--- config.mk ---
export PLATFORM = ihp-sg13g2
export DESIGN_NAME = spi_slave_regs
export DESIGN_NICKNAME = d
export VERILOG_FILES = /design/src/rtl/spi_slave_regs.sv
export SDC_FILE = /design/constraint.sdc
export NUM_CORES = 1
export LEC_CHECK = 0
export ABC_AREA = 1
export BUFFER_PORTS_ARGS = -buffer_cell sg13g2_buf_4
export CELL_PAD_IN_SITES_DETAIL_PLACEMENT = 1
export CELL_PAD_IN_SITES_GLOBAL_PLACEMENT = 1
export CORE_ASPECT_RATIO = 0.7
export CORE_UTILIZATION = 50
export DETAILED_ROUTE_END_ITERATION = 16
export PLACE_DENSITY_LB_ADDON = 0.1
export SLEW_MARGIN = 40
export SYNTH_ARGS = -nofsm -noshare
export SYNTH_HDL_FRONTEND = slang
export SYNTH_SLANG_ARGS = --single-unit
export TNS_END_PERCENT = 30
--- constraint.sdc ---
create_clock -name clk -period 2.5 [get_ports clk]
set_clock_uncertainty 0.1 [all_clocks]
set_input_delay 0.5 -clock clk [delete_from_list [all_inputs] [get_ports clk]]
set_output_delay 0.5 -clock clk [all_outputs]
set_load 0.005 [all_outputs]
--- src/rtl/spi_slave_regs.sv ---
// -----------------------------------------------------------------------------
// spi_slave_regs
//
// SPI (mode 0, MSB first) slave in front of a 2**ADDR_W x 8-bit register file,
// with a second local read/write port on the system clock. sclk, mosi and ss_n
// arrive asynchronously and are brought into the clk domain through 2-FF
// synchronisers; every protocol edge is detected on the synchronised values,
// so sclk must be no faster than clk/8.
//
// Frame format (ss_n low for the whole frame):
//   byte 0 : command  8'h0A = write, 8'h0B = read, anything else is ignored
//   byte 1 : address  low ADDR_W bits become the register pointer
//   byte 2+: data     write: stored to reg[pointer]; read: reg[pointer] on miso
// Register 0 is read-only and always reads DEV_ID; writes to it are dropped.
//
// Build option:
//   SPI_SLV_AUTOINC_EN  defined   -> pointer increments after every data byte
//                                    (burst access, wraps at 2**ADDR_W-1 -> 0)
//                       undefined -> pointer fixed for the whole frame
//
// Ports:
//   clk          system clock (single clock domain)
//   reset        synchronous active-high reset
//   sclk         SPI clock from master (asynchronous to clk)
//   mosi         SPI master-out data
//   ss_n         SPI slave select, active low
//   miso         SPI slave-out data, 0 outside the read-data phase
//   loc_wr       local write strobe
//   loc_addr     local read/write address
//   loc_wr_data  local write data
//   loc_rd_data  registered read data for reg[loc_addr]
//   spi_wr_stb   one-cycle pulse when an SPI write commits a byte
//   spi_wr_addr  address of the committed SPI write
//   cmd_err      one-cycle pulse on an unrecognised command byte
// -----------------------------------------------------------------------------
module spi_slave_regs #(
  parameter int         ADDR_W = 6,
  parameter logic [7:0] DEV_ID = 8'hAD
) (
  input  logic              clk,
  input  logic              reset,
  input  logic              sclk,
  input  logic              mosi,
  input  logic              ss_n,
  output logic              miso,
  input  logic              loc_wr,
  input  logic [ADDR_W-1:0] loc_addr,
  input  logic [7:0]        loc_wr_data,
  output logic [7:0]        loc_rd_data,
  output logic              spi_wr_stb,
  output logic [ADDR_W-1:0] spi_wr_addr,
  output logic              cmd_err
);

  localparam int         DEPTH     = 1 << ADDR_W;
  localparam logic [7:0] CMD_WRITE = 8'h0A;
  localparam logic [7:0] CMD_READ  = 8'h0B;

  typedef enum logic [2:0] {
    IDLE,
    CMD,
    ADDR,
    WDATA,
    RDATA,
    IGNORE
  } state_t;

  // ---------------------------------------------------------------------------
  // Synchronisers and edge detection
  // Index 0 is the metastability-catching stage, index 1 the synchronised
  // value, index 2 (where present) the previous synchronised value.
  // ---------------------------------------------------------------------------
  logic [2:0] sclk_sync;
  logic [1:0] mosi_sync;
  logic [2:0] ss_sync;
  logic [1:0] ss_fill;   // fills with 1s after reset: ss_sync[1] holds a real sample
  logic       ss_armed;  // ss_n has been seen high since reset

  always_ff @(posedge clk) begin
    if (reset) begin
      sclk_sync <= '0;
      mosi_sync <= '0;
      // ss_n stages come out of reset deselected so a frame already in
      // progress is not mistaken for a fresh select.
      ss_sync   <= '1;
      ss_fill   <= '0;
      ss_armed  <= 1'b0;
    end else begin
      sclk_sync <= {sclk_sync[1:0], sclk};
      mosi_sync <= {mosi_sync[0], mosi};
      ss_sync   <= {ss_sync[1:0], ss_n};
      ss_fill   <= {ss_fill[0], 1'b1};
      // Only a genuine high ss_n sample (not a reset value) arms frame start,
      // so a frame cut by reset stays ignored until ss_n goes high then low.
      if (ss_fill[1] && ss_sync[1]) begin
        ss_armed <= 1'b1;
      end
    end
  end

  logic sclk_rise;
  logic sclk_fall;
  logic ss_high;
  logic ss_fall;
  logic mosi_bit;

  assign sclk_rise = sclk_sync[1] & ~sclk_sync[2];
  assign sclk_fall = ~sclk_sync[1] & sclk_sync[2];
  assign ss_high   = ss_sync[1];
  assign ss_fall   = ss_armed & ss_sync[2] & ~ss_sync[1];
  assign mosi_bit  = mosi_sync[1];

  // ---------------------------------------------------------------------------
  // Datapath state
  // ---------------------------------------------------------------------------
  state_t            state;
  state_t            state_next;
  logic [2:0]        bit_cnt;     // rising edges seen in the current byte
  logic [6:0]        rx_shift;    // first seven bits of the byte being received
  logic [7:0]        tx_shift;    // read data, MSB drives miso
  logic [ADDR_W-1:0] pointer;
  logic              cmd_wr;      // frame direction decided by the command byte
  logic [7:0]        wr_data;     // data accompanying spi_wr_stb
  logic              cmd_bad;

  logic [7:0]        rx_byte;
  logic [ADDR_W-1:0] rx_addr;
  logic [ADDR_W-1:0] ptr_step;
  logic              byte_done;

  // Byte assembled including the bit being sampled this cycle.
  assign rx_byte   = {rx_shift, mosi_bit};
  assign rx_addr   = rx_byte[ADDR_W-1:0];
  // A byte completing as ss_n rises counts as aborted: no write, no pulse.
  assign byte_done = sclk_rise & (bit_cnt == 3'd7) & ~ss_high;

`ifdef SPI_SLV_AUTOINC_EN
  assign ptr_step = pointer + ADDR_W'(1);
`else
  assign ptr_step = pointer;
`endif

  // ---------------------------------------------------------------------------
  // Register file
  // ---------------------------------------------------------------------------
  logic [7:0] regs [DEPTH];

  function automatic logic [7:0] reg_read(input logic [ADDR_W-1:0] a);
    return (a == '0) ? DEV_ID : regs[a];
  endfunction

  // ---------------------------------------------------------------------------
  // FSM
  // ---------------------------------------------------------------------------
  always_ff @(posedge clk) begin
    if (reset) begin
      state <= IDLE;
    end else begin
      // NOTE: sequential state is updated with non-blocking assignments so every
      // flop samples the pre-edge values regardless of block ordering.
      state <= state_next;
    end
  end

  always_comb begin
    // NOTE: defaults first so every path assigns each output and no latch is
    // inferred.
    state_next = state;
    cmd_bad    = 1'b0;
    case (state)
      IDLE: begin
        if (ss_fall) begin
          state_next = CMD;
        end
      end
      CMD: begin
        if (byte_done) begin
          if (rx_byte == CMD_WRITE || rx_byte == CMD_READ) begin
            state_next = ADDR;
          end else begin
            state_next = IGNORE;
            cmd_bad    = 1'b1;
          end
        end
      end
      ADDR: begin
        if (byte_done) begin
          state_next = cmd_wr ? WDATA : RDATA;
        end
      end
      WDATA, RDATA, IGNORE: begin
        state_next = state;
      end
      default: begin
        state_next = IDLE;
      end
    endcase
    // Deselect ends the frame from any state.
    if (state != IDLE && ss_high) begin
      state_next = IDLE;
    end
  end

  // ---------------------------------------------------------------------------
  // Shift registers, pointer and SPI write request
  // ---------------------------------------------------------------------------
  always_ff @(posedge clk) begin
    if (reset) begin
      bit_cnt     <= '0;
      rx_shift    <= '0;
      tx_shift    <= '0;
      pointer     <= '0;
      cmd_wr      <= 1'b0;
      wr_data     <= '0;
      spi_wr_stb  <= 1'b0;
      spi_wr_addr <= '0;
      cmd_err     <= 1'b0;
    end else begin
      spi_wr_stb <= 1'b0;
      cmd_err    <= cmd_bad;

      if (state == IDLE) begin
        bit_cnt <= '0;
      end else if (sclk_rise) begin
        bit_cnt  <= bit_cnt + 3'd1;
        rx_shift <= rx_byte[6:0];
      end

      if (byte_done) begin
        case (state)
          CMD: begin
            cmd_wr <= (rx_byte == CMD_WRITE);
          end
          ADDR: begin
            pointer  <= rx_addr;
            // Preload read data so its MSB is on miso before the first data
            // rising edge; harmless for write frames since miso is gated.
            tx_shift <= reg_read(rx_addr);
          end
          WDATA: begin
            if (pointer != '0) begin
              spi_wr_stb  <= 1'b1;
              spi_wr_addr <= pointer;
              wr_data     <= rx_byte;
            end
            pointer <= ptr_step;
          end
          RDATA: begin
            pointer  <= ptr_step;
            tx_shift <= reg_read(ptr_step);
          end
          default: begin
          end
        endcase
      end else if (state == RDATA && sclk_fall && bit_cnt != 3'd0) begin
        // The falling edge right after a (re)load belongs to the previous
        // byte and must not shift; bit_cnt is 0 exactly then.
        tx_shift <= {tx_shift[6:0], 1'b0};
      end
    end
  end

  assign miso = (state == RDATA) & tx_shift[7];

  // ---------------------------------------------------------------------------
  // Register storage and local port. Register 0 is never stored; reads of
  // address 0 return DEV_ID instead.
  // ---------------------------------------------------------------------------
  always_ff @(posedge clk) begin
    if (reset) begin
      // NOTE: the register file is reset explicitly because its cleared state
      // is architecturally visible; this keeps it in flops, not RAM.
      for (int i = 0; i < DEPTH; i++) begin
        regs[i] <= '0;
      end
      loc_rd_data <= '0;
    end else begin
      if (spi_wr_stb) begin
        regs[spi_wr_addr] <= wr_data;
      end
      // SPI wins a same-address collision; distinct addresses both land.
      if (loc_wr && loc_addr != '0 && !(spi_wr_stb && spi_wr_addr == loc_addr)) begin
        regs[loc_addr] <= loc_wr_data;
      end
      loc_rd_data <= reg_read(loc_addr);
    end
  end

endmodule

==> summary.md, run 1 <==
| Metric | Value |
|---|---|
| Layout area overhead | `12.6%` |
| Post-route insts no fill | `roughly 6.5k` |
| Initial standard-cell utilization of the core | `between 50 and 60%` |
| Overall die area | `0.174 sq mm` |
| Number of detailed-route iterations in the first pass | `5` |
| Post-CTS repair timing setup buffer count | `0` |
| Fill cell instance count of the final layout | `around 11k` |
| Number of warnings issued by yosys | `1` |
| Capturing element of the worst setup path | `loc_rd_data[4]$_SDFF_PP0_` |
| Vias in the first global route | `45.4k` |
| Number of nets still failing antenna checks after routing | `0` |
| IO buf count | `36` |
| Final period demand of the worst path | `approximately 2.5 ns` |
| Placeable Area | `around 0.14 sq mm` |
| Tap cells | `0` |
| CTS root buf | `buf_16` |
| Reg-to-Reg End | `tx_shift[4]$_SDFFE_PP0P_` |
| Net count of the finished layout | `roughly 6.5k` |
| Smallest hold slack | `~0.16 ns` |
| Synthesized area per cell | `between 10 and 15 sq um` |
| Ratio of cells with drive above 1 in the final layout | `5.83%` |
| CTS-repair resized insts | `0` |
| Pins over their fanout limit | `1` |
| P_leak | `3620 nW` |
| Source of the critical timing path | `loc_addr[1]` |
| CTS clk-pin slew, worst paths | `0.02 ns` |
| TritonCTS Sinks | `between 500 and 600` |
| Status | `complete, but fails checks` |
| Wire length of the first global-routing pass | `between 400000 and 500000 microns` |
| Fmax | `between 0.4 and 0.5 GHz` |
| Maximum clock path buffer count | `3` |
| Tightest Hold Check Type | `reg -> reg` |
| Metal2 Use GR | `43.3%` |
| Detailed placement HPWL | `roughly 240000 microns` |
| Number of cell rows | `84` |
| Combined flip-flop and latch cell area | `0.0285 sq mm` |
| Mapped Cells | `5561` |
| Final setup viols | `0` |
| Critical path class | `in -> reg` |
| Post-synthesis instance area | `0.0727 sq mm` |
| Number of inserted diodes | `0` |
| Unrepaired setup endpoints after global routing | `false` |
| Final hold viol count | `0` |
| Cells after DPL | `about 6.4k` |
| Die X-Extent | `just under 500 microns` |
| Number of H-tree levels | `4` |
| Metal3 Use GR | `39.0%` |
| Reg2Reg Depth | `15` |
| Crit Path Max Fanout | `7` |
| Distinct cells, synth | `35` |
| Area share of the leading cell type in the synthesized netlist | `39.2%` |
| TritonCTS clock tree | `built` |
| Final GP Congestion | `0.665` |
| GRT busiest layer | `Metal2` |
| Area used by multi-input combinational logic | `0.0334 sq mm` |
| Cell types occupying the most area after synthesis | `dfrbpq_1, a22oi_1, o21ai_1` |
| Seq/Total Area, Yosys | `39.2%` |
| Slew at the pin with the worst max-slew slack | `0.707 ns` |
| Required time of the critical path | `2.62 ns` |
| Detail-routed via count per cell | `7.42` |
| Violations in the final reports | `fanout limit` |
| Num ports | `37` |
| Number of synthesized register bits | `581` |
| Leading area contributor after synthesis | `dfrbpq_1` |
| Total wire length after detailed routing | `303000 microns` |
| Antenna violations before repair | `0` |
| Fraction of the core area covered by cells at the end of the flow | `between 50% and 60%` |
| Final slew viol count | `0` |
| Final period util | `98.8%` |
| Worst EP arrival | `2.59 ns` |
| Vias | `47.9k` |
| Global routing Metal4 resource utilization | `under 10%` |
| Number of design rule violations left after detail routing | `0` |
| Number of buffers created by CTS | `90` |
| Total power per unit cell area | `284 mW/mm^2` |
| Startpoint kind of the worst setup timing path | `primary input` |
| Setup TNS Final | `0 ns` |
| Pre-CTS setup slack | `-0.232 ns` |
| Wire length per cell after detailed routing | `46.9 microns` |
| Final worst-path setup slack | `0.0294 ns` |
| Total of max-cap violations | `0` |
| Peak supply drop | `25.9 mV` |
| R2R setup slack | `0.04 ns` |
| Die boundary height | `354 microns` |
| Largest net degree at the start of global routing | `17` |
| Endpoint kind of the worst setup timing path | `flip-flop` |
| Number of hold buffers added after cts | `0` |
| Starting DRT DRC Count | `5456` |
| Worst skew pair latency | `approximately 0.36 ns` |
| Overflow after GRT | `0` |
| Top FF cell, synth | `dfrbpq_1` |
| Worst max-slew margin expressed relative to the limit | `between 70% and 80%` |
| Total global-route track usage | `21.7%` |
## how the worst min path moves through the flow
stage	from	end	cells after the start
after detailed placement	ss_fill[0]$_DFF_P_	ss_fill[1]$_SDFF_PP0_	1
after floorplan	mosi_sync[0]$_SDFF_PP0_	mosi_sync[1]$_SDFF_PP0_	1
after global placement	ss_fill[0]$_DFF_P_	ss_fill[1]$_SDFF_PP0_	1
after CTS	sclk	sclk_sync[0]$_SDFF_PP0_	2
after global routing	sclk	sclk_sync[0]$_SDFF_PP0_	2
final	ss_fill[0]$_DFF_P_	ss_fill[1]$_SDFF_PP0_	1
## metrics by stage
stage	cell area (sq um)	total power, W
finish	81900	0.0233
global route	81900	0.0235
CTS	81900	0.0230
detailed placement	77500	0.0144
global placement	77500	0.0143
floorplan	76900	0.0138
## cell usage after synthesis (all sizes together), types with 2 or more instances
cell type    n
a21o         6
a21oi      426
a221oi      26
a22oi      805
and2        36
buf        704
dfrbpq     581
inv        634
nand2      656
nand2b      11
nand3      345
nand3b      36
nand4       41
nor2       254
nor2b       26
nor3        46
nor4         7
o21ai      912
or2          4
xnor2        2
## cells in the final DEF (no fill, tap or decap), types with 2 or more instances in the layout
cell type	n
a21o_1	6
a21oi_1	425
a221oi_1	26
a22oi_1	805
and2_1	35
buf_1	698
buf_16	98
buf_2	135
buf_4	69
buf_8	25
dfrbpq_1	581
inv_1	623
inv_2	8
inv_4	3
nand2_1	645
nand2_2	11
nand2b_1	11
nand3_1	345
nand3b_1	36
nand4_1	41
nor2_1	236
nor2_2	18
nor2b_1	25
nor3_1	39
nor3_2	7
nor4_1	7
o21ai_1	912
or2_1	4
tiehi	581
xnor2_1	2
## worst max-delay path, cell delays in order
cell,delay [ns]
buf_4,0.09
inv_1,0.07
nand3_1,0.10
buf_1,0.43
buf_1,0.35
o21ai_1,0.11
a221oi_1,0.17
a21oi_1,0.19
nor4_1,0.43
a21oi_1,0.14
## flip-flops by register name, indices dropped and copies added, names as in the netlist, named ones only
| name | cells |
|---|---|
| state | 3 |
| ss_armed | 1 |
| spi_wr_stb | 1 |
| pointer | 6 |
| tx_shift | 8 |
| regs | 512 |
| loc_rd_data | 8 |
| spi_wr_addr | 6 |
| rx_shift | 7 |
| cmd_err | 1 |
| mosi_sync | 2 |
| ss_sync | 3 |
| cmd_wr | 1 |
| wr_data | 8 |
| bit_cnt | 3 |
| sclk_sync | 3 |
| ss_fill | 2 |
## where the power goes
part	internal (W)	switching [W]	total (W)
clock	0.00567	0.00322	0.00889
combinational	0.000356	0.00130	0.00166
sequential	0.0127	0.0000532	0.0127
total	0.0187	0.00458	0.0233
## final cells by class
| class | count | share of cell area [%] |
|---|---|---|
| multi-input combinational | 3641 | 40.8 |
| sequential | 581 | 34.8 |
| timing repair buffer | 927 | 9.65 |
| clock buffer | 98 | 5.40 |
| tie | 581 | 5.15 |
| inverter | 634 | 4.25 |
## per-layer routing
metal,vias up,wire (microns)
Metal1,20900,-
Metal2,22600,111000
Metal3,3955,147000
Metal4,533,34500
Metal5,-,10400
## cell families (layout without fill, tap and decap cells)
family,after synthesis,count (layout),share of synthesized area (%)
XOR/XNOR,3,3,0.0599
buffers and inverters,1338,1659,14.9
other,1,581,0.00998
flip-flops,581,581,39.2
AND/OR/NAND/NOR,1463,1463,16.5
AO/OA/AOI/OAI,2175,2175,29.3
No activity file was read; power rests on OpenSTA's default activity.
==> run 2, diff against run 1 <==
- MAX_ROUTING_LAYER: unset -> Metal4
- clock period: 2.5 -> 2.41 ns (I/O delays scaled with it)
==> run 2 against run 1 <==
  * The flow finishes with violations (fanout limit, setup timing)
  * Global-route usage is 8.5 points higher
  * Design area about the same
  * Critical path depth did not move
  * First-iteration DRC count is 11% higher
  * Critical endpoint unchanged
  * Largest cell class unchanged
==> summary.md, run 2 (synthesized netlist as in run 1, its figures left out) <==
| Metric | Value |
|---|---|
| Fmax | `0.411 GHz` |
| Number of H-tree levels | `4 (unchanged)` |
| Initial standard-cell utilization of the core | `50.3% (unchanged)` |
| Maximum clock path buffer count | `3 (unchanged)` |
| Peak supply drop | `12.4 mV (was 25.9 mV)` |
| Fin area | `0.0819 sq mm (about the same)` |
| Total wire length after detailed routing | `306000 microns (was 303000 microns)` |
| Detailed placement HPWL | `243000 microns (was 240000 microns)` |
| Critical path class | `in -> reg (unchanged)` |
| Cell with the largest stage delay on the worst path | `buf_1 (unchanged)` |
| Combined flip-flop and latch cell area | `0.0285 sq mm (about the same)` |
| Crit Path Max Fanout | `7 (unchanged)` |
| Final worst-path setup slack | `-0.0243 ns (was 0.0294 ns)` |
| Final GP Congestion | `0.838 (was 0.665)` |
| Worst EP arrival | `2.55 ns (was 2.59 ns)` |
| Overall die area | `0.174 sq mm (unchanged)` |
| Cell count of the worst hold path | `1 (unchanged)` |
| Number of cell rows | `84 (unchanged)` |
| Num ports | `37 (unchanged)` |
| Tightest Hold Check Type | `reg -> reg (unchanged)` |
| Worst skew pair latency | `0.36 ns (about the same)` |
| Largest register FFs | `512 (unchanged)` |
| Pins over their fanout limit | `1 (unchanged)` |
| Cell-by-cell trace of the critical path | `buf_4 > inv_1 > nand3_1 > buf_1 > buf_1 > o21ai_1 > a221oi_1 > a21oi_1 > nor4_2 > a21oi_1 (was buf_4 > inv_1 > nand3_1 > buf_1 > buf_1 > o21ai_1 > a221oi_1 > a21oi_1 > nor4_1 > a21oi_1)` |
| Reg2Reg Depth | `15 (unchanged)` |
| Largest register by flop count | `regs (unchanged)` |
| Total global-route track usage | `30.2% (was 21.7%)` |
| Die X-Extent | `491 microns (unchanged)` |
| Final period util | `101%` |
| Tap cells | `0 (unchanged)` |
| Status | `complete, but fails checks (unchanged)` |
| Total power after layout | `0.0242 W (was 0.0233 W)` |
| Total of max-cap violations | `0 (unchanged)` |
| Pre-CTS setup slack | `-0.327 ns (was -0.232 ns)` |
| Fill cell instance count of the final layout | `10.6k (about the same)` |
| Vias | `48.6k (was 47.9k)` |
| Worst path buffer plus inverter count | `4 (unchanged)` |
| Commonest non-fill, non-tap cells in the layout | `o21ai_1, a22oi_1, buf_1, nand2_1, inv_1 (unchanged)` |
| Number of design rule violations left after detail routing | `0 (unchanged)` |
| Number of nets still failing antenna checks after routing | `0 (unchanged)` |
| Wire length of the first global-routing pass | `420000 microns (was 412000 microns)` |
| Placement Cell Area | `0.0774 sq mm (was 0.0775 sq mm)` |
| Placeable Area | `0.145 sq mm (unchanged)` |
| Die boundary height | `354 microns (unchanged)` |
| Wire length per cell after detailed routing | `47.4 microns (was 46.9 microns)` |
| Hold Startpoint | `sclk_sync[0]$_SDFF_PP0_ (was ss_fill[0]$_DFF_P_)` |
| Starting DRT DRC Count | `6056 (was 5456)` |
| P_leak | `3600 nW (was 3620 nW)` |
| Final hold viol count | `0 (unchanged)` |
| Unrepaired setup endpoints after global routing | `false (unchanged)` |
| Layout area overhead | `12.6% (about the same)` |
| TritonCTS clock tree | `built (unchanged)` |
| Smallest hold slack | `0.156 ns (was 0.157 ns)` |
| Final period demand of the worst path | `between 2 and 2.5 ns` |
| Largest net degree at the start of global routing | `17 (unchanged)` |
| IO buf count | `36 (unchanged)` |
| Area used by multi-input combinational logic | `0.0334 sq mm (about the same)` |
| Number of buffers created by CTS | `90 (unchanged)` |
| Endpoint kind of the worst setup timing path | `flip-flop (unchanged)` |
| CTS root buf | `buf_16 (unchanged)` |
| Reg-to-Reg End | `tx_shift[1]$_SDFFE_PP0P_ (was tx_shift[4]$_SDFFE_PP0P_)` |
| Overflow after GRT | `0 (unchanged)` |
| Commonest non-fill, non-tap cell in the layout | `o21ai_1 (unchanged)` |
| Ratio of cells with drive above 1 in the final layout | `6.00% (was 5.83%)` |
| Startpoint kind of the worst setup timing path | `primary input (unchanged)` |
| Total power per unit cell area | `295 mW/mm^2 (was 284 mW/mm^2)` |
| Slew at the pin with the worst max-slew slack | `0.765 ns (was 0.707 ns)` |
| Detail-routed via count per cell | `7.54 (was 7.42)` |
| Hold Path End | `sclk_sync[1]$_SDFF_PP0_ (was ss_fill[1]$_SDFF_PP0_)` |
| Worst max-slew margin expressed relative to the limit | `69.5% (was 71.8%)` |
| Vias in the first global route | `46.3k (was 45.4k)` |
| Setup TNS Final | `-0.0243 ns (was 0 ns)` |
| Required time of the critical path | `2.53 ns (was 2.62 ns)` |
| CTS clk-pin slew, worst paths | `0.03 ns (was 0.02 ns)` |
| Net count of the finished layout | `6469 (was 6476)` |
| Worst path top cell family by delay | `buffers and inverters (unchanged)` |
| TritonCTS Sinks | `581 (unchanged)` |
| Startpoint of the most critical register-to-register path | `rx_shift[0]$_SDFFE_PP0P_` |
| Post-CTS repair timing setup buffer count | `0 (unchanged)` |
| Violations in the final reports | `fanout limit, setup timing (was fanout limit)` |
| Delay of the slowest cell on the worst path | `0.39 ns (was 0.43 ns)` |
| Antenna violations before repair | `1 (was 0)` |
| R2R setup slack | `0.02 ns (was 0.04 ns)` |
| Number of detailed-route iterations in the first pass | `6 (was 5)` |
| Final slew viol count | `0 (unchanged)` |
| Final setup viols | `1 (was 0)` |
-- run 2: cell type report --
cell class / count / area share, %
Multi-Input combinational cell: 3641 / 40.8
Sequential cell: 581 / 34.8
Timing Repair Buffer: 920 / 9.59
Clock buffer: 98 / 5.40
Tie cell: 581 / 5.15
Inverter: 634 / 4.26
Antenna cell: 1 / 0.00665
-- run 2: power breakdown --
part | internal [W] | switching [W] | total [W]
Clock | 0.00588 | 0.00332 | 0.00920
Combinational | 0.000389 | 0.00138 | 0.00177
Sequential | 0.0132 | 0.0000571 | 0.0132
Total | 0.0194 | 0.00476 | 0.0242
-- run 2: how the worst max path moves through the flow --
| stage | start | endpoint | slack, ns | depth (start not counted) |
|---|---|---|---|---|
| after detailed placement | loc_addr[1] | loc_rd_data[4]$_SDFF_PP0_ | -0.33 | 10 |
| after floorplan | loc_addr[5] | regs[57][0]$_DFFE_PP_ | 0.50 | 16 |
| final | loc_addr[1] | loc_rd_data[4]$_SDFF_PP0_ | -0.02 | 10 |
| after global placement | loc_addr[1] | loc_rd_data[4]$_SDFF_PP0_ | -0.28 | 10 |
| after CTS | loc_addr[1] | loc_rd_data[4]$_SDFF_PP0_ | 0.02 | 10 |
| after global routing | flip-flop | tx_shift[6]$_SDFFE_PP0P_ | 0.0003 | 13 |
-- run 2: stage by stage --
| step | utilization [%] | instances |
|---|---|---|
| global route | 56.6 | 6455 |
| global placement | 53.5 | 6356 |
| CTS | 56.6 | 6455 |
| detailed placement | 53.5 | 6357 |
| floorplan | - | 6141 |
| finish | 56.6 | 6456 |
-- run 2: timing repair --
action | 4_1_cts | 5_1_grt
gates resized for setup | 1 | 8
setup endpoints to repair | 4 | 9
hold buffers | 0 | 0
-- run 2: worst register-to-register path, stage delays in order, from the launching register on --
cell and delay (ns):
dfrbpq_1 0.38, inv_1 0.11, nand2_1 0.22, buf_4 0.22, buf_1 0.13, nor2_1 0.06, nor2_1 0.07, a21oi_1 0.07
nor2_1 0.28, a21oi_1 0.22, nor2_1 0.10, nand2_1 0.07, a21oi_1 0.07, nand2_1 0.06, nand2_1 0.05, a21oi_1 0.06
-- run 2: routing by layer --
layer   vias up  track usage [%]  routed length, microns
Metal5        -                -                       0
Metal4        0            0.879                   33300
Metal3     4233             41.8                  161000
Metal2    23500             45.1                  112000
Metal1    20900                -                       -
